The PDK used here is IHP SG13G2 with a modified .lib file: the timing, capacitance and power values were changed, while the .lef, .gds and wire RC files are unchanged. All results below are for the modified .lib, and differ from what the original PDK gives.

[src/rtl/alu.sv]
// alu: 8-bit registered ALU, 16 ops, one-cycle latency.
// Define ALU_DIV_EN to build the op-3 divider; otherwise op 3 yields 8'h00.
module alu (
   input  logic       clk,
   input  logic       rst,
   input  logic [7:0] A,
   input  logic [7:0] B,
   input  logic [3:0] ALU_Sel,
   output logic [7:0] ALU_Out,
   output logic       CarryOut
);
   logic [7:0]  out_q, out_d, quo;
   logic        carry_q, carry_d;
   logic [8:0]  sum;
   logic [15:0] prod;
   assign sum  = {1'b0, A} + {1'b0, B};
   assign prod = {8'b0, A} * {8'b0, B};
`ifdef ALU_DIV_EN
   assign quo = (B == 8'h00) ? 8'hFF : A / B;
`else
   assign quo = 8'h00;
`endif
   always_comb begin
      out_d   = 8'h00;
      carry_d = sum[8];
      case (ALU_Sel)
         4'd0:  out_d = sum[7:0];
         4'd1:  out_d = A - B;
         4'd2:  out_d = prod[7:0];
         4'd3:  out_d = quo;
         4'd4:  out_d = {A[6:0], 1'b0};
         4'd5:  out_d = {1'b0, A[7:1]};
         4'd6:  out_d = {A[6:0], A[7]};
         4'd7:  out_d = {A[0], A[7:1]};
         4'd8:  out_d = A & B;
         4'd9:  out_d = A | B;
         4'd10: out_d = A ^ B;
         4'd11: out_d = ~(A | B);
         4'd12: out_d = ~(A & B);
         4'd13: out_d = ~(A ^ B);
         4'd14: out_d = {7'b0, A > B};
         default: out_d = {7'b0, A == B};
      endcase
   end
   always_ff @(posedge clk) begin
      if (rst) begin
         out_q   <= 8'h00;
         carry_q <= 1'b0;
      end else begin
         out_q   <= out_d;
         carry_q <= carry_d;
      end
   end
   assign ALU_Out  = out_q;
   assign CarryOut = carry_q;
endmodule

[config.mk]
export PLATFORM = ihp-sg13g2
export DESIGN_NAME = alu
export DESIGN_NICKNAME = d
export VERILOG_FILES = /design/src/rtl/alu.sv
export SDC_FILE = /design/constraint.sdc
export NUM_CORES = 1
export LEC_CHECK = 0
export ABC_CLOCK_PERIOD_IN_PS = 3700
export BUFFER_PORTS_ARGS = -buffer_cell sg13g2_buf_2
export CAP_MARGIN = 15
export CELL_PAD_IN_SITES_DETAIL_PLACEMENT = 0
export CELL_PAD_IN_SITES_GLOBAL_PLACEMENT = 1
export CORE_AREA = 20 20 122 125
export DETAILED_ROUTE_END_ITERATION = 7
export DIE_AREA = 0 0 142 145
export LIB_FILES = /design/modified/sg13g2_stdcell_typ_1p20V_25C.lib
export PLACE_DENSITY_LB_ADDON = 0.15
export SKIP_LAST_GASP = 1
export SLEW_MARGIN = 25
export SYNTH_ARGS = -nofsm -noshare
export SYNTH_HDL_FRONTEND = slang
export SYNTH_SLANG_ARGS = --single-unit
[constraint.sdc]
create_clock -name clk -period 3.7 [get_ports clk]
set_input_delay 0.74 -clock clk [delete_from_list [all_inputs] [get_ports clk]]
set_output_delay 0.74 -clock clk [all_outputs]
set_load 0.01 [all_outputs]
[ihp-sg13g2_excerpts/config.mk]
# Some lines of ihp-sg13g2/config.mk
# The design's config.mk overrides what is set with ?=.
export DONT_USE_CELLS += \
sg13g2_lgcp_1 \
sg13g2_sighold \
sg13g2_slgcp_1 \
sg13g2_dfrbp_2
export IO_PLACER_V ?= Metal2
export IO_PLACER_H ?= Metal3
export CORE_MARGIN ?= 17.5
export PLACE_DENSITY ?= 0.65
export MIN_ROUTING_LAYER    ?= Metal2
export MAX_ROUTING_LAYER    ?= Metal5
[ihp-sg13g2_excerpts/tech.lef]
# Some lines of ihp-sg13g2/lef/sg13g2_tech.lef
LAYER Metal2
  TYPE ROUTING ;
  DIRECTION VERTICAL ;
  PITCH 0.48 ;
  WIDTH 0.20 ;
END Metal2
LAYER Metal3
  TYPE ROUTING ;
  DIRECTION HORIZONTAL ;
  PITCH 0.42 ;
  WIDTH 0.20 ;
END Metal3
LAYER Metal4
  TYPE ROUTING ;
  DIRECTION VERTICAL ;
  PITCH 0.48 ;
  WIDTH 0.20 ;
END Metal4
LAYER Metal5
  TYPE ROUTING ;
  DIRECTION HORIZONTAL ;
  PITCH 0.42 ;
  WIDTH 0.20 ;
END Metal5
# Some lines of ihp-sg13g2/lef/sg13g2_stdcell.lef
SITE CoreSite
  CLASS CORE ;
  SIZE 0.48 BY 3.78 ;
END CoreSite
[ihp-sg13g2_excerpts/setRC.tcl]
# Some lines of ihp-sg13g2/setRC.tcl
# Resistance in kohm and capacitance in pF, per um of wire. Final timing uses extracted values instead.
set_layer_rc -layer Metal2 -resistance 2.53519E-03 -capacitance 1.69121E-04
set_layer_rc -layer Metal3 -resistance 1.54329E-03 -capacitance 1.82832E-04
set_layer_rc -layer Metal4 -resistance 6.31424E-04 -capacitance 1.66454E-04
set_layer_rc -layer Metal5 -resistance 6.84051E-04 -capacitance 8.57431E-05
set_wire_rc -signal -resistance 2.07259E-03 -capacitance 1.73072E-04
set_wire_rc -clock -resistance 2.48603E-03 -capacitance 1.44812E-04
[ihp-sg13g2_excerpts/modified/cells.lib]
/* modified .lib (not the original values) */
/* An excerpt, not the whole library; the values are the modified ones that the flow read. It holds,
   for a selection of cell families, the type with the most total area after synthesis (run 1). Some
   cells of the worst setup path after synthesis (run 1) are included. Some of that path's arcs have
   their delay table, with only the index points near the path's slews and loads. Of an arc's
   conditions, only those that set its delay on the path are kept. The other tables are samples, cut
   to their first index points. Everything else is left out. */
/* /design/modified/sg13g2_stdcell_typ_1p20V_25C.lib (modified) */
library (sg13g2_stdcell_typ_1p20V_25C) {
  delay_model : table_lookup;
  capacitive_load_unit (1,pf);
  leakage_power_unit : "1pW";
  time_unit : "1ns";
  voltage_unit : "1V";
  input_threshold_pct_fall : 50;
  input_threshold_pct_rise : 50;
  nom_voltage : 1.2;
  output_threshold_pct_fall : 50;
  output_threshold_pct_rise : 50;
  slew_lower_threshold_pct_fall : 20;
  slew_lower_threshold_pct_rise : 20;
  slew_upper_threshold_pct_fall : 80;
  slew_upper_threshold_pct_rise : 80;
  power_lut_template (POWER_7x7ds1) {
    variable_1 : input_transition_time;
    variable_2 : total_output_net_capacitance;
  }
  lu_table_template (TIMING_DELAY_7x7ds1) {
    variable_1 : input_net_transition;
    variable_2 : total_output_net_capacitance;
  }
  cell (sg13g2_a21oi_1) {
    area : 9.072;
    cell_leakage_power : 174.005;
    pin (Y) {
      direction : "output";
      function : "!((A1*A2)+B1)";
    }
    pin (A1) {
      direction : "input";
      capacitance : 0.00304406;
      rise_capacitance : 0.00301578;
      fall_capacitance : 0.00307234;
    }
    pin (A2) {
      direction : "input";
      capacitance : 0.00307998;
      rise_capacitance : 0.00312678;
      fall_capacitance : 0.00303319;
    }
    pin (B1) {
      direction : "input";
      capacitance : 0.00290707;
      rise_capacitance : 0.00297829;
      fall_capacitance : 0.00283587;
    }
  }
  cell (sg13g2_a221oi_1) {
    area : 14.5152;
    pin (Y) {
      direction : "output";
      function : "!((A1*A2)+(B1*B2)+C1)";
      timing () {
        related_pin : "A2";
        timing_sense : negative_unate;
        timing_type : combinational;
        when : "(A1 * B1 * !B2 * !C1)";
        cell_rise (TIMING_DELAY_7x7ds1) {
          index_1 ("0.0186, 0.0966");
          index_2 ("0.001, 0.0234");
          values ( \
            "0.0771037, 0.206881", \
            "0.0967772, 0.227372" \
          );
        }
      }
    }
    pin (A1) {
      direction : "input";
      capacitance : 0.00299622;
      rise_capacitance : 0.00297066;
      fall_capacitance : 0.00302177;
    }
    pin (A2) {
      direction : "input";
      capacitance : 0.00303249;
      rise_capacitance : 0.00308127;
      fall_capacitance : 0.00298373;
    }
    pin (B1) {
      direction : "input";
      capacitance : 0.00295378;
      rise_capacitance : 0.00294537;
      fall_capacitance : 0.00296218;
    }
    pin (B2) {
      direction : "input";
      capacitance : 0.0030508;
      rise_capacitance : 0.0031161;
      fall_capacitance : 0.0029855;
    }
    pin (C1) {
      direction : "input";
      capacitance : 0.00288446;
      rise_capacitance : 0.0029627;
      fall_capacitance : 0.00280621;
    }
  }
  cell (sg13g2_and2_1) {
    area : 9.072;
    cell_leakage_power : 114.216;
    pin (X) {
      direction : "output";
      function : "(A*B)";
      timing () {
        related_pin : "A";
        timing_sense : positive_unate;
        timing_type : combinational;
        cell_rise (TIMING_DELAY_7x7ds1) {
          index_1 ("0.0186, 0.0966, 0.174");
          index_2 ("0.001, 0.0234, 0.039");
          values ( \
            "0.0603307, 0.122925, 0.162694", \
            "0.0896234, 0.153103, 0.192804", \
            "0.108846, 0.173077, 0.212984" \
          );
        }
      }
    }
    pin (A) {
      direction : "input";
      capacitance : 0.00241543;
      rise_capacitance : 0.00241715;
      fall_capacitance : 0.0024137;
    }
    pin (B) {
      direction : "input";
      capacitance : 0.00240931;
      rise_capacitance : 0.00246002;
      fall_capacitance : 0.0023586;
    }
  }
  cell (sg13g2_buf_1) {
    area : 7.2576;
    cell_leakage_power : 83.8409;
    pin (X) {
      direction : "output";
      function : "A";
    }
    pin (A) {
      direction : "input";
      capacitance : 0.00215022;
      rise_capacitance : 0.00217809;
      fall_capacitance : 0.00212235;
    }
  }
  cell (sg13g2_buf_2) {
    area : 9.072;
    pin (X) {
      direction : "output";
      function : "A";
      timing () {
        related_pin : "A";
        timing_sense : positive_unate;
        timing_type : combinational;
        cell_rise (TIMING_DELAY_7x7ds1) {
          index_1 ("0.0186, 0.0966");
          index_2 ("0.001, 0.0468");
          values ( \
            "0.0398085, 0.0896034", \
            "0.066391, 0.116953" \
          );
        }
      }
    }
    pin (A) {
      direction : "input";
      capacitance : 0.0024883;
      rise_capacitance : 0.00252985;
      fall_capacitance : 0.00244674;
    }
  }
  cell (sg13g2_dfrbpq_1) {
    area : 48.9888;
    cell_leakage_power : 786.195;
    pin (Q) {
      direction : "output";
      function : "IQ";
      timing () {
        related_pin : "CLK";
        timing_sense : non_unate;
        timing_type : rising_edge;
        cell_rise (TIMING_DELAY_7x7ds1) {
          index_1 ("0.0186, 0.0966, 0.174");
          index_2 ("0.001, 0.0234");
          values ( \
            "0.126613, 0.17946", \
            "0.157045, 0.210359", \
            "0.177837, 0.231053" \
          );
        }
      }
    }
    pin (CLK) {
      direction : "input";
      capacitance : 0.00252041;
      rise_capacitance : 0.00270211;
      fall_capacitance : 0.00230842;
    }
    pin (D) {
      direction : "input";
      capacitance : 0.00129185;
      rise_capacitance : 0.00128267;
      fall_capacitance : 0.00130105;
    }
    pin (RESET_B) {
      direction : "input";
      capacitance : 0.00462886;
      rise_capacitance : 0.0046379;
      fall_capacitance : 0.00462133;
    }
    ff (IQ,IQN) {
      clear : "RESET_B'";
      clocked_on : "CLK";
      next_state : "D";
    }
  }
  cell (sg13g2_inv_1) {
    area : 5.4432;
    cell_leakage_power : 78.754;
    pin (Y) {
      direction : "output";
      function : "!(A)";
      timing () {
        related_pin : "A";
        timing_sense : negative_unate;
        timing_type : combinational;
        cell_rise (TIMING_DELAY_7x7ds1) {
          index_1 ("0.0186, 0.0966");
          index_2 ("0.001, 0.0234");
          values ( \
            "0.0117219, 0.0483912", \
            "0.022705, 0.072606" \
          );
        }
      }
    }
    pin (A) {
      direction : "input";
      capacitance : 0.00295347;
      rise_capacitance : 0.00300678;
      fall_capacitance : 0.00290018;
    }
  }
  cell (sg13g2_mux2_1) {
    area : 18.144;
    cell_leakage_power : 342.411;
    pin (X) {
      direction : "output";
      function : "(!S*A0)+(S*A1)";
      timing () {
        related_pin : "A0";
        timing_sense : positive_unate;
        timing_type : combinational;
        cell_rise (TIMING_DELAY_7x7ds1) {
          index_1 ("0.0186, 0.0966, 0.174");
          index_2 ("0.001, 0.0234, 0.039");
          values ( \
            "0.0544337, 0.103091, 0.133675", \
            "0.0789026, 0.127789, 0.15844", \
            "0.0955535, 0.145055, 0.175805" \
          );
        }
      }
    }
    pin (A0) {
      direction : "input";
      capacitance : 0.00333666;
      rise_capacitance : 0.00338761;
      fall_capacitance : 0.0032857;
    }
    pin (A1) {
      direction : "input";
      capacitance : 0.00346153;
      rise_capacitance : 0.00351228;
      fall_capacitance : 0.00341078;
    }
    pin (S) {
      direction : "input";
      capacitance : 0.00606037;
      rise_capacitance : 0.00611591;
      fall_capacitance : 0.00600484;
    }
  }
  cell (sg13g2_nand2_1) {
    area : 7.2576;
    cell_leakage_power : 71.4961;
    pin (Y) {
      direction : "output";
      function : "!(A*B)";
      timing () {
        related_pin : "B";
        timing_sense : negative_unate;
        timing_type : combinational;
        cell_fall (TIMING_DELAY_7x7ds1) {
          index_1 ("0.0186, 0.0966");
          index_2 ("0.001, 0.0234");
          values ( \
            "0.0273475, 0.0999765", \
            "0.0465616, 0.128747" \
          );
        }
      }
      internal_power () {
        related_pin : "B";
        rise_power (POWER_7x7ds1) {
          index_1 ("0.0186, 0.0966, 0.174");
          index_2 ("0.001, 0.0234");
          values ( \
            "0.00140025, 0.00150616", \
            "0.00129074, 0.00140844", \
            "0.00137425, 0.00136417" \
          );
        }
      }
    }
    pin (A) {
      direction : "input";
      capacitance : 0.0023376;
      rise_capacitance : 0.00237139;
      fall_capacitance : 0.00230382;
    }
    pin (B) {
      direction : "input";
      capacitance : 0.00241228;
      rise_capacitance : 0.00250778;
      fall_capacitance : 0.00231676;
    }
  }
  cell (sg13g2_nor2_1) {
    area : 7.2576;
    cell_leakage_power : 88.7281;
    pin (Y) {
      direction : "output";
      function : "!(A+B)";
      timing () {
        related_pin : "B";
        timing_sense : negative_unate;
        timing_type : combinational;
        cell_fall (TIMING_DELAY_7x7ds1) {
          index_1 ("0.0186, 0.0966, 0.174");
          index_2 ("0.001, 0.0234");
          values ( \
            "0.0151377, 0.050881", \
            "0.0298056, 0.0826489", \
            "0.0376351, 0.106368" \
          );
        }
      }
    }
    pin (A) {
      direction : "input";
      capacitance : 0.00279743;
      rise_capacitance : 0.00277121;
      fall_capacitance : 0.00282365;
    }
    pin (B) {
      direction : "input";
      capacitance : 0.00268554;
      rise_capacitance : 0.00275335;
      fall_capacitance : 0.00261771;
    }
  }
  cell (sg13g2_o21ai_1) {
    area : 9.072;
    cell_leakage_power : 146.902;
    pin (Y) {
      direction : "output";
      function : "!((A1+A2)*B1)";
      timing () {
        related_pin : "A1";
        timing_sense : negative_unate;
        timing_type : combinational;
        cell_rise (TIMING_DELAY_7x7ds1) {
          index_1 ("0.0186, 0.0966");
          index_2 ("0.001, 0.0234");
          values ( \
            "0.0380997, 0.127467", \
            "0.0543485, 0.145938" \
          );
        }
      }
      internal_power () {
        related_pin : "B1";
        rise_power (POWER_7x7ds1) {
          index_1 ("0.0186, 0.0966, 0.174");
          index_2 ("0.001, 0.0234, 0.039");
          values ( \
            "0.00100116, 0.00130476, 0.00130026", \
            "0.000910496, 0.00116523, 0.00118827", \
            "0.000998151, 0.00107972, 0.00116032" \
          );
        }
      }
    }
    pin (A1) {
      direction : "input";
      capacitance : 0.003911;
      rise_capacitance : 0.00401845;
      fall_capacitance : 0.00380355;
    }
    pin (A2) {
      direction : "input";
      capacitance : 0.0038751;
      rise_capacitance : 0.00409195;
      fall_capacitance : 0.00365825;
    }
    pin (B1) {
      direction : "input";
      capacitance : 0.00372317;
      rise_capacitance : 0.00382756;
      fall_capacitance : 0.00361878;
    }
  }
  cell (sg13g2_or2_1) {
    area : 9.072;
    cell_leakage_power : 142.47;
    pin (X) {
      direction : "output";
      function : "(A+B)";
      timing () {
        related_pin : "A";
        timing_sense : positive_unate;
        timing_type : combinational;
        cell_rise (TIMING_DELAY_7x7ds1) {
          index_1 ("0.0186, 0.0966, 0.174");
          index_2 ("0.001, 0.0234, 0.039");
          values ( \
            "0.0349474, 0.0758514, 0.10278", \
            "0.0579888, 0.0992174, 0.126179", \
            "0.0728481, 0.114616, 0.141552" \
          );
        }
      }
    }
    pin (A) {
      direction : "input";
      capacitance : 0.00214781;
      rise_capacitance : 0.00213959;
      fall_capacitance : 0.00215603;
    }
    pin (B) {
      direction : "input";
      capacitance : 0.00199849;
      rise_capacitance : 0.0020436;
      fall_capacitance : 0.00195338;
    }
  }
  cell (sg13g2_tiehi) {
    area : 7.2576;
    cell_leakage_power : 83.0345;
    pin (L_HI) {
      direction : "output";
      function : "1";
    }
  }
  cell (sg13g2_xnor2_1) {
    area : 14.5152;
    cell_leakage_power : 251.249;
    pin (Y) {
      direction : "output";
      function : "!(A^B)";
      timing () {
        related_pin : "B";
        timing_sense : positive_unate;
        timing_type : combinational;
        when : "A";
        cell_rise (TIMING_DELAY_7x7ds1) {
          index_1 ("0.0186, 0.0966, 0.174");
          index_2 ("0.001, 0.0234, 0.039");
          values ( \
            "0.0687526, 0.136245, 0.179481", \
            "0.101334, 0.170349, 0.213987", \
            "0.122896, 0.192813, 0.23666" \
          );
        }
      }
      timing () {
        related_pin : "B";
        timing_sense : non_unate;
        timing_type : combinational;
        cell_rise (TIMING_DELAY_7x7ds1) {
          index_1 ("0.0186, 0.0966, 0.174");
          index_2 ("0.001, 0.0234");
          values ( \
            "0.0476114, 0.182012", \
            "0.0761935, 0.218385", \
            "0.094119, 0.253002" \
          );
        }
      }
      internal_power () {
        related_pin : "B";
        rise_power (POWER_7x7ds1) {
          index_1 ("0.0186, 0.0966");
          index_2 ("0.001, 0.0234");
          values ( \
            "0.00771602, 0.00768395", \
            "0.00738895, 0.00754187" \
          );
        }
      }
    }
    pin (A) {
      direction : "input";
      capacitance : 0.00601532;
      rise_capacitance : 0.00605083;
      fall_capacitance : 0.0059798;
    }
    pin (B) {
      direction : "input";
      capacitance : 0.00544449;
      rise_capacitance : 0.00546728;
      fall_capacitance : 0.0054217;
    }
  }
  cell (sg13g2_xor2_1) {
    area : 14.5152;
    pin (X) {
      direction : "output";
      function : "(A^B)";
      timing () {
        related_pin : "B";
        timing_sense : positive_unate;
        timing_type : combinational;
        when : "!A";
        cell_fall (TIMING_DELAY_7x7ds1) {
          index_1 ("0.0186, 0.0966");
          index_2 ("0.001, 0.0234");
          values ( \
            "0.0817741, 0.143295", \
            "0.1133, 0.176279" \
          );
        }
      }
    }
    pin (A) {
      direction : "input";
      capacitance : 0.00614744;
      rise_capacitance : 0.00622061;
      fall_capacitance : 0.00607426;
    }
    pin (B) {
      direction : "input";
      capacitance : 0.0054951;
      rise_capacitance : 0.00558194;
      fall_capacitance : 0.00540826;
    }
  }
}
Results with the modified .lib:
-- Word-level counts from Yosys, hierarchy flattened
Index checks and enable logic that the tools add are counted.
- register bits after elaboration: 9
- latch bits: 0
- RAM bits: 0
- memory bits (read-only): 0
- input bits: 22
- word-level logic and storage cells: 29
- memories kept: 0
- add/sub/neg operators: 2
- multiply operators: 1
- divide/modulo/power cells: 0
- order comparisons: 1
- eq/ne operators: 15
- shifts and indexed selects: 0
- multiplexer cells: 1
- bitwise logic cells: 6
- reductions and logical operators: 1
- operators with widths (kind ; number):
    one-hot mux 8 bit (15 select lines) ; 1
    == test 4 bit (second input constant) ; 7
    NOT 8 bit ; 3
    == test 4 x 3 -> 1 bit (second input constant) ; 4
    adder 8 x 8 -> 9 bit ; 1
    AND 8 bit ; 1
    == test 4 x 2 -> 1 bit (second input constant) ; 2
    == test 8 bit ; 1
    greater-than comparator 8 bit ; 1
    multiplier 8 x 8 -> 8 bit ; 1
    bitwise OR 8 bit ; 1
    subtractor 8 bit ; 1
    XOR 8 bit ; 1
    == test 4 x 1 -> 1 bit (second input constant) ; 1
    logical NOT 4 bit ; 1

-- Depth between registers and ports, before layout
Gate-level depths: netlist (run 1).
- word-level depth: 3
- gate-level depth with buffers: 14

-- Worst setup path before layout (run 1)
Ideal clock, no wire load.
- kind: input port to flip-flop
- start: in B[2]
- end: reg out_q[6], in the netlist ALU_Out[6]
- setup time: 0.094 ns
- data arrival time: 1.942 ns
- required time: 3.606 ns
- setup slack: 1.664 ns
- stages: 12
- buffers on the path: 1
- cell sequence: buf_2 nand2_1 xnor2_1 xnor2_1 xnor2_1 xnor2_1 xor2_1 nor2_1 xor2_1 xnor2_1 a221oi_1 nor2_1
- longest elaborated chain between the ends: 2
- elaborated cells between the ends (all ways): 4
- RTL lines (item ; RTL line ; source):
    from (decl) ; 7 ; input logic [7:0] B,
    multiplier 8 x 8 -> 8 bit (tied with other cells) ; 17 ; assign prod = {8'b0, A} * {8'b0, B};
    one-hot mux 8 bit (15 select lines) (*) ; 26 ; case (ALU_Sel)
    to (signal assigned) ; 50 ; out_q <= out_d;
    to (decl) ; 12 ; logic [7:0] out_q, out_d, quo;
Mark *: on every way between the ends. The rest lies on a longest branch, timed or not.
A chain may end at the register's enable or synchronous reset.

-- Final worst setup path (run 1)
- start: in A[2]
- end: reg out_q[6], in the netlist ALU_Out[6]
- longest elaborated chain between the ends: 2
- elaborated cells between the ends (all ways): 4
- RTL lines (item ; RTL line ; source):
    from (decl) ; 6 ; input logic [7:0] A,
    multiplier 8 x 8 -> 8 bit (tied with other cells) ; 17 ;
    one-hot mux 8 bit (15 select lines) (*) ; 26 ;
Marks and branches as above.

-- The excerpt's cells in the synthesized netlist (run 1)
- instances and area (cell type ; number ; total area (um^2)):
    o21ai_1 ; 66 ; 598.8
    xnor2_1 ; 39 ; 566.1
    nand2_1 ; 61 ; 442.7
    dfrbpq_1 ; 9 ; 440.9
    nor2_1 ; 54 ; 391.9
    a21oi_1 ; 40 ; 362.9
    buf_1 ; 45 ; 326.6
    xor2_1 ; 19 ; 275.8
    a221oi_1 ; 12 ; 174.2
    and2_1 ; 12 ; 108.9
    inv_1 ; 16 ; 87.1
    mux2_1 ; 4 ; 72.6
    or2_1 ; 8 ; 72.6
    buf_2 ; 2 ; 18.1
    tiehi ; 1 ; 7.3
    other types (14) ; 103 ; 1087.9
    all cells ; 491 ; 5034.2

-- Cell delays on the worst setup path before layout (run 1)
Ideal clock, no wire load.
- kind: input port to flip-flop
- arrival at the input port: 0.7400 ns
- arcs (cell type ; timing arc ; transitions ; slew at the input (ns) ; load (pF) ; cell delay (ns) ; arrival at the output (ns)):
    buf_2 ; A->X ; rise->rise ; 0.0000 ; 0.0203 ; 0.0544 ; 0.7944
    nand2_1 ; B->Y ; rise->fall ; 0.0369 ; 0.0097 ; 0.0610 ; 0.8554
    xnor2_1 ; B->Y ; fall->fall ; 0.0526 ; 0.0054 ; 0.1052 ; 0.9606
    xnor2_1 ; B->Y ; fall->rise ; 0.0555 ; 0.0114 ; 0.1249 ; 1.0855
    xnor2_1 ; B->Y ; rise->rise ; 0.1302 ; 0.0055 ; 0.1245 ; 1.2100
    xnor2_1 ; B->Y ; rise->rise ; 0.0929 ; 0.0160 ; 0.1697 ; 1.3797
    xor2_1 ; A->X ; rise->rise ; 0.1669 ; 0.0090 ; 0.1804 ; 1.5601
    nor2_1 ; A->Y ; rise->fall ; 0.1135 ; 0.0103 ; 0.0597 ; 1.6198
    xor2_1 ; B->X ; fall->fall ; 0.0412 ; 0.0054 ; 0.1031 ; 1.7230
    xnor2_1 ; B->Y ; fall->fall ; 0.0645 ; 0.0030 ; 0.1000 ; 1.8230
    a221oi_1 ; A2->Y ; fall->rise ; 0.0437 ; 0.0028 ; 0.0936 ; 1.9166
    nor2_1 ; B->Y ; rise->fall ; 0.0683 ; 0.0013 ; 0.0251 ; 1.9417
- data arrival time: 1.9417 ns
- required time: 3.6056 ns
- setup slack: 1.6639 ns

Results with the modified .lib:
==> results.json, run 1 <==
{
  "outcome": "finished clean",
  "crit_top_cell": "xnor2_1",
  "p_int_mw": 0.2254,
  "clk_pin_slew_ns": 0.03,
  "dr.pass1.iters": 4,
  "comb_power_share_pct": 65.0,
  "end_kind": "flip-flop",
  "ys_ff_latch": 9,
  "final_area_um2": 5352,
  "die_h_um": 145,
  "rows": 27,
  "seq_power_share_pct": 23.1,
  "die_x_um": 142,
  "synth_area_per_cell_um2": 10.25,
  "drtIter0Drc": 244,
  "grt_max_degree": 9,
  "diodes": 0,
  "grt_pass1_wl_mm": 20.23,
  "die_area_um2": 20590,
  "totalWireLength_mm": 12.83,
  "grt_pass1_vias": 3359,
  "crit_start": "A[2]",
  "track_usage_pct": 8.281,
  "htreeDepth": 1,
  "hold_start": "rst",
  "grt_overflow_total": 0,
  "synthSimpleGateAreaFrac_pct": 33.84,
  "post-dp-hpwl_mm": 10.62,
  "ys_types": 29,
  "gp_congestion": 0.5051,
  "rsz0062_at_grt": "no",
  "vias": 3411,
  "dp.cells": 528,
  "wire_per_inst_um": 24.11,
  "io_buffers": 30,
  "yosysSeqAreaShare_pct": 8.758,
  "criticalPathCategory": "in -> reg",
  "hold_path_depth": 2,
  "critical_path_required_ns": 3.72,
  "ctsHoldBuffers": 0,
  "maxSlewHeadroom_pct": 90.58,
  "antenna_found_initial": 0,
  "syn2layout_area_growth_pct": 6.306,
  "cp_slowest_cell": "xnor2_1",
  "p_switching_mw": 0.2005,
  "setup_slack_ns": 1.520,
  "swShare_pct": 47.03,
  "coreArea_um2": 10390,
  "ios": 31,
  "netlist_instances": 491,
  "final_max_slew_viol_count": 0,
  "cts-root-buf": "buf_4",
  "ant_nets": 0,
  "critPathMaxStageDelay_ns": 0.20,
  "start_util_pct": 48.48,
  "numClockSinks": 9,
  "min_path_type": "in -> reg",
  "crit_arrival_ns": 2.20,
  "yosys_warnings": 1,
  "power_density_nw_per_um2": 79.66,
  "cts_tree": "built",
  "drc": 0,
  "synth_xor_area_share_pct": 16.72,
  "power.leakage_nw": 443.6,
  "maxCapViolCount": 0,
  "synth_compound_area_share_pct": 29.14,
  "post-place-ws_ns": 1.410,
  "fin_nets": 555,
  "tap_cells": 0,
  "path_cells": "buf_2, buf_1, nand2_1, xnor2_1, xnor2_1, xnor2_1, xnor2_1, xor2_1, nor2_1, xor2_1, xnor2_1, a221oi_1, nor2_1",
  "setup_violations": 0,
  "drive_gt1_share_pct": 6.767,
  "fin_crit_ns": 2.180,
  "netlist_area_um2": 5035,
  "place_area_um2": 5300,
  "p_clk_share_pct": 11.8,
  "setup-tns-final_ns": 0,
  "worstSetupStartpointType": "primary input",
  "synth.area.mux_share_pct": 1.442,
  "cts_buffers": 3,
  "clock.fmax_mhz": 458.7,
  "max-vdd-ir-drop_uv": 615.7,
  "critical_path.max_fanout": 8,
  "min_to": "CarryOut",
  "ctsResizeCount": 0,
  "postCtsSetupBuffers": 0,
  "finalHoldViolCount": 0,
  "fin_crit_sh_pct": 58.92,
  "drv_fanout": 0,
  "synth_comb_area_leader": "simple AND/OR/NAND/NOR gates",
  "clockBufferDepth": 2,
  "final_cells": 532,
  "tightestPinTransition_ns": 0.2362,
  "routed_via_density": 6.412
}
-- layer usage --
metal	vias to the layer above	part of all wire, %	track usage [%]	wire length (um)
Metal1	1748	-	-	-
Metal2	1533	48	20.48	6146
Metal3	128	45	13.28	5721
Metal4	2	7.1	0.1108	915
Metal5	-	0.34	0	44
-- state kept, by name (all words and copies together), names as in the netlist --
name,cells
ALU_Out,8
CarryOut,1
-- cell families after synthesis --
kind of cell / count (synthesis)
AO/OA/AOI/OAI: 147
XOR/XNOR: 58
buffers and inverters: 65
flip-flops: 9
multiplexers: 4
other: 1
AND/OR/NAND/NOR: 207
-- critical path: cells and delay by family --
family	cells	cell delay [ns]
and+or+nand+nor	3	0.20
AOI/OAI and AO/OA	1	0.10
buffers and inverters	2	0.15
xor gates and xnor gates	7	1.01
-- cells in the mapped netlist --
| master | number | area (um2) |
|---|---|---|
| nor4_1 | 5 | 54.43 |
| dfrbpq_1 | 9 | 440.9 |
| nand3b_1 | 2 | 25.40 |
| nand3_1 | 18 | 163.3 |
| nor3_2 | 1 | 16.33 |
| nor3_1 | 16 | 145.2 |
| buf_8 | 1 | 23.59 |
| nand2_2 | 1 | 10.89 |
| buf_16 | 1 | 45.36 |
| a21o_1 | 9 | 114.3 |
| and3_1 | 1 | 12.70 |
| nand4_1 | 3 | 32.66 |
| buf_2 | 2 | 18.14 |
| nand2_1 | 61 | 442.7 |
| buf_1 | 45 | 326.6 |
| inv_1 | 16 | 87.09 |
| tiehi | 1 | 7.258 |
| nor2_1 | 54 | 391.9 |
| and2_1 | 12 | 108.9 |
| o21ai_1 | 66 | 598.8 |
| nor2b_1 | 14 | 127.0 |
| a22oi_1 | 20 | 217.0 |
| a21oi_1 | 40 | 362.9 |
| nand2b_1 | 11 | 99.79 |
| or2_1 | 8 | 72.58 |
| a221oi_1 | 12 | 174.2 |
| xor2_1 | 19 | 275.8 |
| xnor2_1 | 39 | 566.1 |
| mux2_1 | 4 | 72.58 |
-- per-stage QoR --
step	hold slack, ns	util, %	total power, mW
after floorplan	0.7788	-	0.3087
after global placement	0.8462	51.03	0.3708
after detailed placement	0.8471	51.03	0.3747
after CTS	0.7241	51.54	0.4271
after global routing	0.7313	51.54	0.4647
final	0.7282	51.54	0.4264
-- power groups by stage --
stage	Sequential, mW	Clock, mW	Combinational, mW
2_1_floorplan	0.101	0	0.207
3_3_place_gp	0.0994	0	0.271
3_5_place_dp	0.0994	0	0.275
4_1_cts	0.0987	0.0518	0.277
5_1_grt	0.0992	0.0565	0.309
6_report	0.0986	0.0504	0.277
-- cell type report --
| cell class | instances | area [um2] |
|---|---|---|
| tie cells | 9 | 65.32 |
| repair buffers | 78 | 620.5 |
| flip-flops and latches | 9 | 440.9 |
| inverters | 16 | 87.09 |
| clock buffers | 4 | 52.62 |
| fillers | 696 | 5033 |
| multi-input cells | 416 | 4086 |
-- worst max path at each step --
stage | cells after the start | slack (ns) | end
final | 13 | 1.52 | ALU_Out[6]
after CTS | 13 | 1.53 | ALU_Out[6]
after floorplan | 12 | 1.66 | ALU_Out[6]
after detailed placement | 13 | 1.41 | ALU_Out[6]
after global placement | 13 | 1.46 | ALU_Out[6]
after global routing | 13 | 1.39 | ALU_Out[6]
-- placed cells by master, fill, tap and decap left out, types with 5 or more instances in the layout --
cell type  synthesis  final
xnor2_1           39     39
nor4_1             5      5
a22oi_1           20     20
nand3_1           18     18
tiehi              1      9
a21o_1             9      9
nor2b_1           14     14
o21ai_1           66     66
nor3_1            16     16
a21oi_1           40     40
or2_1              8      8
nand2_1           61     61
and2_1            12     12
buf_2              2     31
nor2_1            54     54
dfrbpq_1           9      9
inv_1             16     16
nand2b_1          11     11
a221oi_1          12     12
xor2_1            19     19
buf_1             45     48
(Power assumes the default switching activity.)
==> run 2, diff against run 1 <==
--- a/config.mk
+++ b/config.mk
@@ -5,14 +5,14 @@
 export SDC_FILE = /design/constraint.sdc
 export NUM_CORES = 1
 export LEC_CHECK = 0
-export ABC_CLOCK_PERIOD_IN_PS = 3700
+export ABC_CLOCK_PERIOD_IN_PS = 1880
 export BUFFER_PORTS_ARGS = -buffer_cell sg13g2_buf_2
 export CAP_MARGIN = 15
 export CELL_PAD_IN_SITES_DETAIL_PLACEMENT = 0
 export CELL_PAD_IN_SITES_GLOBAL_PLACEMENT = 1
-export CORE_AREA = 20 20 122 125
+export CORE_AREA = 20 20 131 134
 export DETAILED_ROUTE_END_ITERATION = 7
-export DIE_AREA = 0 0 142 145
+export DIE_AREA = 0 0 151 154
 export LIB_FILES = /design/modified/sg13g2_stdcell_typ_1p20V_25C.lib
 export PLACE_DENSITY_LB_ADDON = 0.15
 export SKIP_LAST_GASP = 1
==> constraint.sdc (replaced) <==
create_clock -name clk -period 1.88 [get_ports clk]
set_input_delay 0.376 -clock clk [delete_from_list [all_inputs] [get_ports clk]]
set_output_delay 0.376 -clock clk [all_outputs]
set_load 0.01 [all_outputs]
Results with the modified .lib:
==> run 2 against run 1 <==
Via count rose by 0.44%. Die area rose by 13%. Non-clock buffer count rose by 8. Routed wire length rose by 0.53%. Sequential power rose by 97%. Final cell count rose by 1.5%. Combinational power rose by 100%. Global-route usage fell by 0.73 points.
==> results.json, run 2 (synthesized netlist as in run 1, its figures left out) <==
{
  "tightestPinTransition_ns": 0.2186,
  "rows": 29,
  "end_kind": "flip-flop",
  "critical_path_required_ns": 1.90,
  "maxCapViolCount": 0,
  "ctsHoldBuffers": 0,
  "fin_crit_ns": 1.698,
  "coreArea_um2": 12100,
  "postCtsSetupBuffers": 0,
  "grt_pass1_wl_mm": 20.98,
  "vias": 3426,
  "criticalPathCategory": "in -> reg",
  "track_usage_pct": 7.553,
  "final_cells": 540,
  "post-place-ws_ns": 0.07530,
  "setup_violations": 0,
  "grt_pass1_vias": 3509,
  "post-dp-hpwl_mm": 10.69,
  "drtIter0Drc": 200,
  "crit_top_cell": "xnor2_1",
  "gp_congestion": 0.5070,
  "die_x_um": 151,
  "cts_buffers": 3,
  "power_density_nw_per_um2": 156.8,
  "power.leakage_nw": 587.0,
  "start_util_pct": 41.60,
  "clockBufferDepth": 2,
  "die_area_um2": 23250,
  "wl_metal2_mm": 6.331,
  "path_cells": "buf_2, buf_1, a22oi_1, o21ai_1, xnor2_1, a21oi_1, nor2_1, xnor2_1, xnor2_1, xor2_1, xnor2_1, a221oi_1, nor2_1",
  "layout_commonest_cell": "o21ai_1",
  "syn2layout_area_growth_pct": 7.532,
  "cts-root-buf": "buf_4",
  "clock.fmax_mhz": 588.8,
  "final_max_slew_viol_count": 0,
  "min_to": "CarryOut",
  "critPathMaxStageDelay_ns": 0.19,
  "outcome": "finished clean",
  "dp.cells": 536,
  "cp_slowest_cell": "xnor2_1",
  "hold_start": "rst",
  "antenna_found_initial": 0,
  "ant_nets": 0,
  "mostFrequentLayoutCells": "66 x o21ai_1, 61 x nand2_1, 54 x nor2_1, 54 x buf_1, 40 x a21oi_1",
  "grt_max_degree": 9,
  "fin_crit_sh_pct": 90.33,
  "ios": 31,
  "max-vdd-ir-drop_uv": 2151,
  "hold_path_depth": 2,
  "largest_register_ffs": 8,
  "ctsResizeCount": 0,
  "total_power_mw": 0.8488,
  "crit_arrival_ns": 1.72,
  "hold-worst-slack_ns": 0.3691,
  "drive_gt1_share_pct": 7.037,
  "maxSlewHeadroom_pct": 91.28,
  "wl_metal4_um": 412,
  "fin_nets": 563,
  "htreeDepth": 1,
  "totalWireLength_mm": 12.90,
  "tap_cells": 0,
  "rsz0062_at_grt": "no",
  "numClockSinks": 9,
  "drv_fanout": 0,
  "wl_metal3_mm": 6.150,
  "drc": 0,
  "worstSetupStartpointType": "primary input",
  "min_path_type": "in -> reg",
  "setup_slack_ns": 0.1818,
  "routed_via_density": 6.344,
  "diodes": 0,
  "grt_overflow_total": 0,
  "setup-tns-final_ns": 0,
  "critical_path.max_fanout": 7,
  "wire_per_inst_um": 23.88,
  "finalHoldViolCount": 0,
  "clk_pin_slew_ns": 0.03,
  "dr.pass1.iters": 4,
  "cts_tree": "built",
  "die_h_um": 154,
  "io_buffers": 30
}
## run 2: worst max-delay path: cells and delay by family
kind | cells | cell delay (ns)
buffers and inverters | 2 | 0.17
xor gates and xnor gates | 5 | 0.71
AOI/OAI and AO/OA | 4 | 0.34
and+or+nand+nor | 2 | 0.12
## run 2: report_power, final
part           internal, mW  total, mW  switching (mW)
registers             0.192      0.194         0.00192
clock network        0.0562     0.0948          0.0381
logic                 0.203      0.560           0.358
total                 0.451      0.849           0.398
## run 2: worst max-delay path by stage
stage	startpoint	to	slack, ns	depth (start not counted)
4_1_cts	B[2]	ALU_Out[6]	0.19	13
5_1_grt	B[2]	ALU_Out[6]	0.04	13
3_5_place_dp	B[2]	ALU_Out[6]	0.08	13
3_3_place_gp	B[2]	ALU_Out[6]	0.12	13
6_report	B[2]	ALU_Out[6]	0.18	13
2_1_floorplan	B[2]	ALU_Out[6]	0.21	12
## run 2: metal layers
metal	GRT usage [%]	up-vias	part of all wire, %
Metal1	-	1762	-
Metal2	17.79	1589	49
Metal3	12.86	75	48
Metal4	0	0	3.2
Metal5	0	-	0
## run 2: final cells by class
class                   count  area [um2]
multi-input cells         416        4086
repair buffers             86       682.2
flip-flops and latches      9       440.9
tie cells                   9       65.32
fillers                   833        6688
clock buffers               4       52.62
inverters                  16       87.09
## run 2: stage by stage
step                      area [um2]  util [%]
after global placement          5362     44.30
after global routing            5414     44.74
after floorplan                 5093         -
after detailed placement        5362     44.30
final                           5414     44.74
after CTS                       5414     44.74
==> run 3, diff against run 2 <==
--- a/config.mk
+++ b/config.mk
@@ -5,7 +5,7 @@
 export SDC_FILE = /design/constraint.sdc
 export NUM_CORES = 1
 export LEC_CHECK = 0
-export ABC_CLOCK_PERIOD_IN_PS = 1880
+export ABC_CLOCK_PERIOD_IN_PS = 1400
 export BUFFER_PORTS_ARGS = -buffer_cell sg13g2_buf_2
 export CAP_MARGIN = 15
 export CELL_PAD_IN_SITES_DETAIL_PLACEMENT = 0
==> constraint.sdc (replaced) <==
create_clock -name clk -period 1.4 [get_ports clk]
set_input_delay 0.28 -clock clk [delete_from_list [all_inputs] [get_ports clk]]
set_output_delay 0.28 -clock clk [all_outputs]
set_load 0.01 [all_outputs]
Results with the modified .lib:
==> run 3 against run 2 <==
The run now ends with negative setup slack unresolved. First-iteration DRC count rose by 30%. Count of clock-buffer cells in the layout did not move. Clock power rose by 50%. Sequential power rose by 35%. Core utilization rose by 7.5 points. Power rose by 52%. Worst hold slack got worse by 0.099 ns. Critical path type unchanged. Critical endpoint unchanged.
==> results.json, run 3 (synthesized netlist as in run 1, its figures left out) <==
{
  "min_path_type": "in -> reg",
  "die_area_um2": 23250,
  "final_cells": 625,
  "worst_path_dominant_cell_family": "XOR/XNOR gates",
  "coreArea_um2": 12100,
  "start_util_pct": 41.60,
  "dr.pass1.iters": 4,
  "setup_violations": 3,
  "critPathMaxStageDelay_ns": 0.17,
  "comb_power_share_pct": 68.7,
  "track_usage_pct": 8.081,
  "ios": 31,
  "grt_overflow_total": 0,
  "drtIter0Drc": 260,
  "layout_commonest_cell": "buf_1",
  "numClockSinks": 9,
  "setup-tns-final_ns": -0.1174,
  "power_density_nw_per_um2": 203.8,
  "drive_gt1_share_pct": 11.52,
  "tightestPinTransition_ns": 0.2386,
  "ctsHoldBuffers": 0,
  "ant_nets": 0,
  "wire_per_inst_um": 22.68,
  "hold_start": "rst",
  "grt_max_degree": 9,
  "fin_crit_ns": 1.455,
  "critPathCapture": "ALU_Out[6]",
  "final_max_slew_viol_count": 0,
  "seq_power_share_pct": 20.3,
  "gp_congestion": 0.5025,
  "cts-root-buf": "buf_4",
  "violations": "negative setup slack",
  "maxSlewHeadroom_pct": 90.48,
  "vias": 3692,
  "path_cells": "buf_2, buf_1, nand2_2, xor2_1, xnor2_1, xnor2_1, buf_2, xor2_1, nor2_2, xor2_1, xnor2_1, a221oi_1, nor2_1",
  "htreeDepth": 1,
  "end_kind": "flip-flop",
  "finalHoldViolCount": 0,
  "p_switching_mw": 0.5969,
  "setup_slack_ns": -0.05504,
  "rsz0062_at_grt": "yes",
  "critical_path.max_fanout": 3,
  "clock.fmax_mhz": 687.3,
  "clockBufferDepth": 2,
  "post-dp-hpwl_mm": 11.62,
  "totalWireLength_mm": 14.17,
  "maxCapViolCount": 0,
  "fin_nets": 648,
  "wl_metal4_um": 728,
  "dp.cells": 611,
  "outcome": "complete, but fails checks",
  "criticalPathCategory": "in -> reg",
  "fin_crit_sh_pct": 103.9,
  "swShare_pct": 46.30,
  "drv_fanout": 0,
  "cp_num_buf_inv": 3,
  "post-place-ws_ns": -0.1963,
  "cts_tree": "built",
  "routed_via_density": 5.907,
  "wl_metal2_mm": 7.091,
  "antenna_found_initial": 0,
  "power.leakage_nw": 505.9,
  "max-vdd-ir-drop_uv": 2352,
  "wl_metal3_mm": 6.351,
  "p_clk_share_pct": 11.0,
  "syn2layout_area_growth_pct": 25.62,
  "crit_arrival_ns": 1.48,
  "worstSetupStartpointType": "primary input",
  "largest_register_ffs": 8,
  "crit_start": "A[4]",
  "drc": 0,
  "grt_pass1_wl_mm": 22.13,
  "clk_pin_slew_ns": 0.03,
  "p_int_mw": 0.6917,
  "rows": 29,
  "cts_buffers": 3,
  "mostFrequentLayoutCells": "122 x buf_1, 66 x o21ai_1, 52 x nor2_1",
  "die_h_um": 154,
  "cp_slowest_cell": "xnor2_1",
  "critical_path_required_ns": 1.42,
  "die_x_um": 151,
  "diodes": 0,
  "grt_pass1_vias": 3593,
  "path_depth": 13,
  "tap_cells": 0,
  "io_buffers": 30
}
-- run 3: power by group through the flow --
stage | combinational [mW] | clock [mW] | sequential (mW)
after global placement | 0.791 | 0 | 0.264
after detailed placement | 0.807 | 0 | 0.264
after floorplan | 0.553 | 0 | 0.268
after CTS | 0.849 | 0.147 | 0.262
after global routing | 0.974 | 0.160 | 0.263
final | 0.886 | 0.142 | 0.262
-- run 3: layout make-up --
class / count / area (um2)
fillers: 809 / 5777
multi-input cells: 416 / 4151
repair buffers: 171 / 1528
flip-flops and latches: 9 / 440.9
inverters: 16 / 87.09
tie cells: 9 / 65.32
clock buffers: 4 / 52.62
-- run 3: metrics by stage --
step | util (%) | instance area [um2] | hold slack, ns | total power, mW
4_1_cts | 51.60 | 6245 | 0.2623 | 1.258
3_3_place_gp | 48.97 | 5926 | 0.3908 | 1.055
6_report | 52.26 | 6325 | 0.2696 | 1.289
5_1_grt | 52.26 | 6325 | 0.2650 | 1.398
3_5_place_dp | 48.97 | 5926 | 0.3889 | 1.071
2_1_floorplan | - | 5140 | 0.3188 | 0.8212
-- run 3: routing by layer --
metal | part of all wire (%) | global-route usage [%]
Metal2 | 50 | 19.56
Metal3 | 45 | 13.19
Metal4 | 5.1 | 0.1946
Metal5 | 0.014 | 0
-- run 3: repair_timing --
| action | in CTS | in global routing |
|---|---|---|
| pin swaps | 28 | 26 |
| setup buffers | 9 | 4 |
| setup endpoints to repair | 3 | 4 |
| gates resized for setup | 25 | 12 |
-- run 3: worst min-delay path by stage --
stage	to	slack, ns	cells past startpoint
floorplan	CarryOut	0.32	1
global placement	CarryOut	0.39	2
detailed placement	CarryOut	0.39	2
CTS	CarryOut	0.26	2
global route	CarryOut	0.27	2
finish	CarryOut	0.27	2
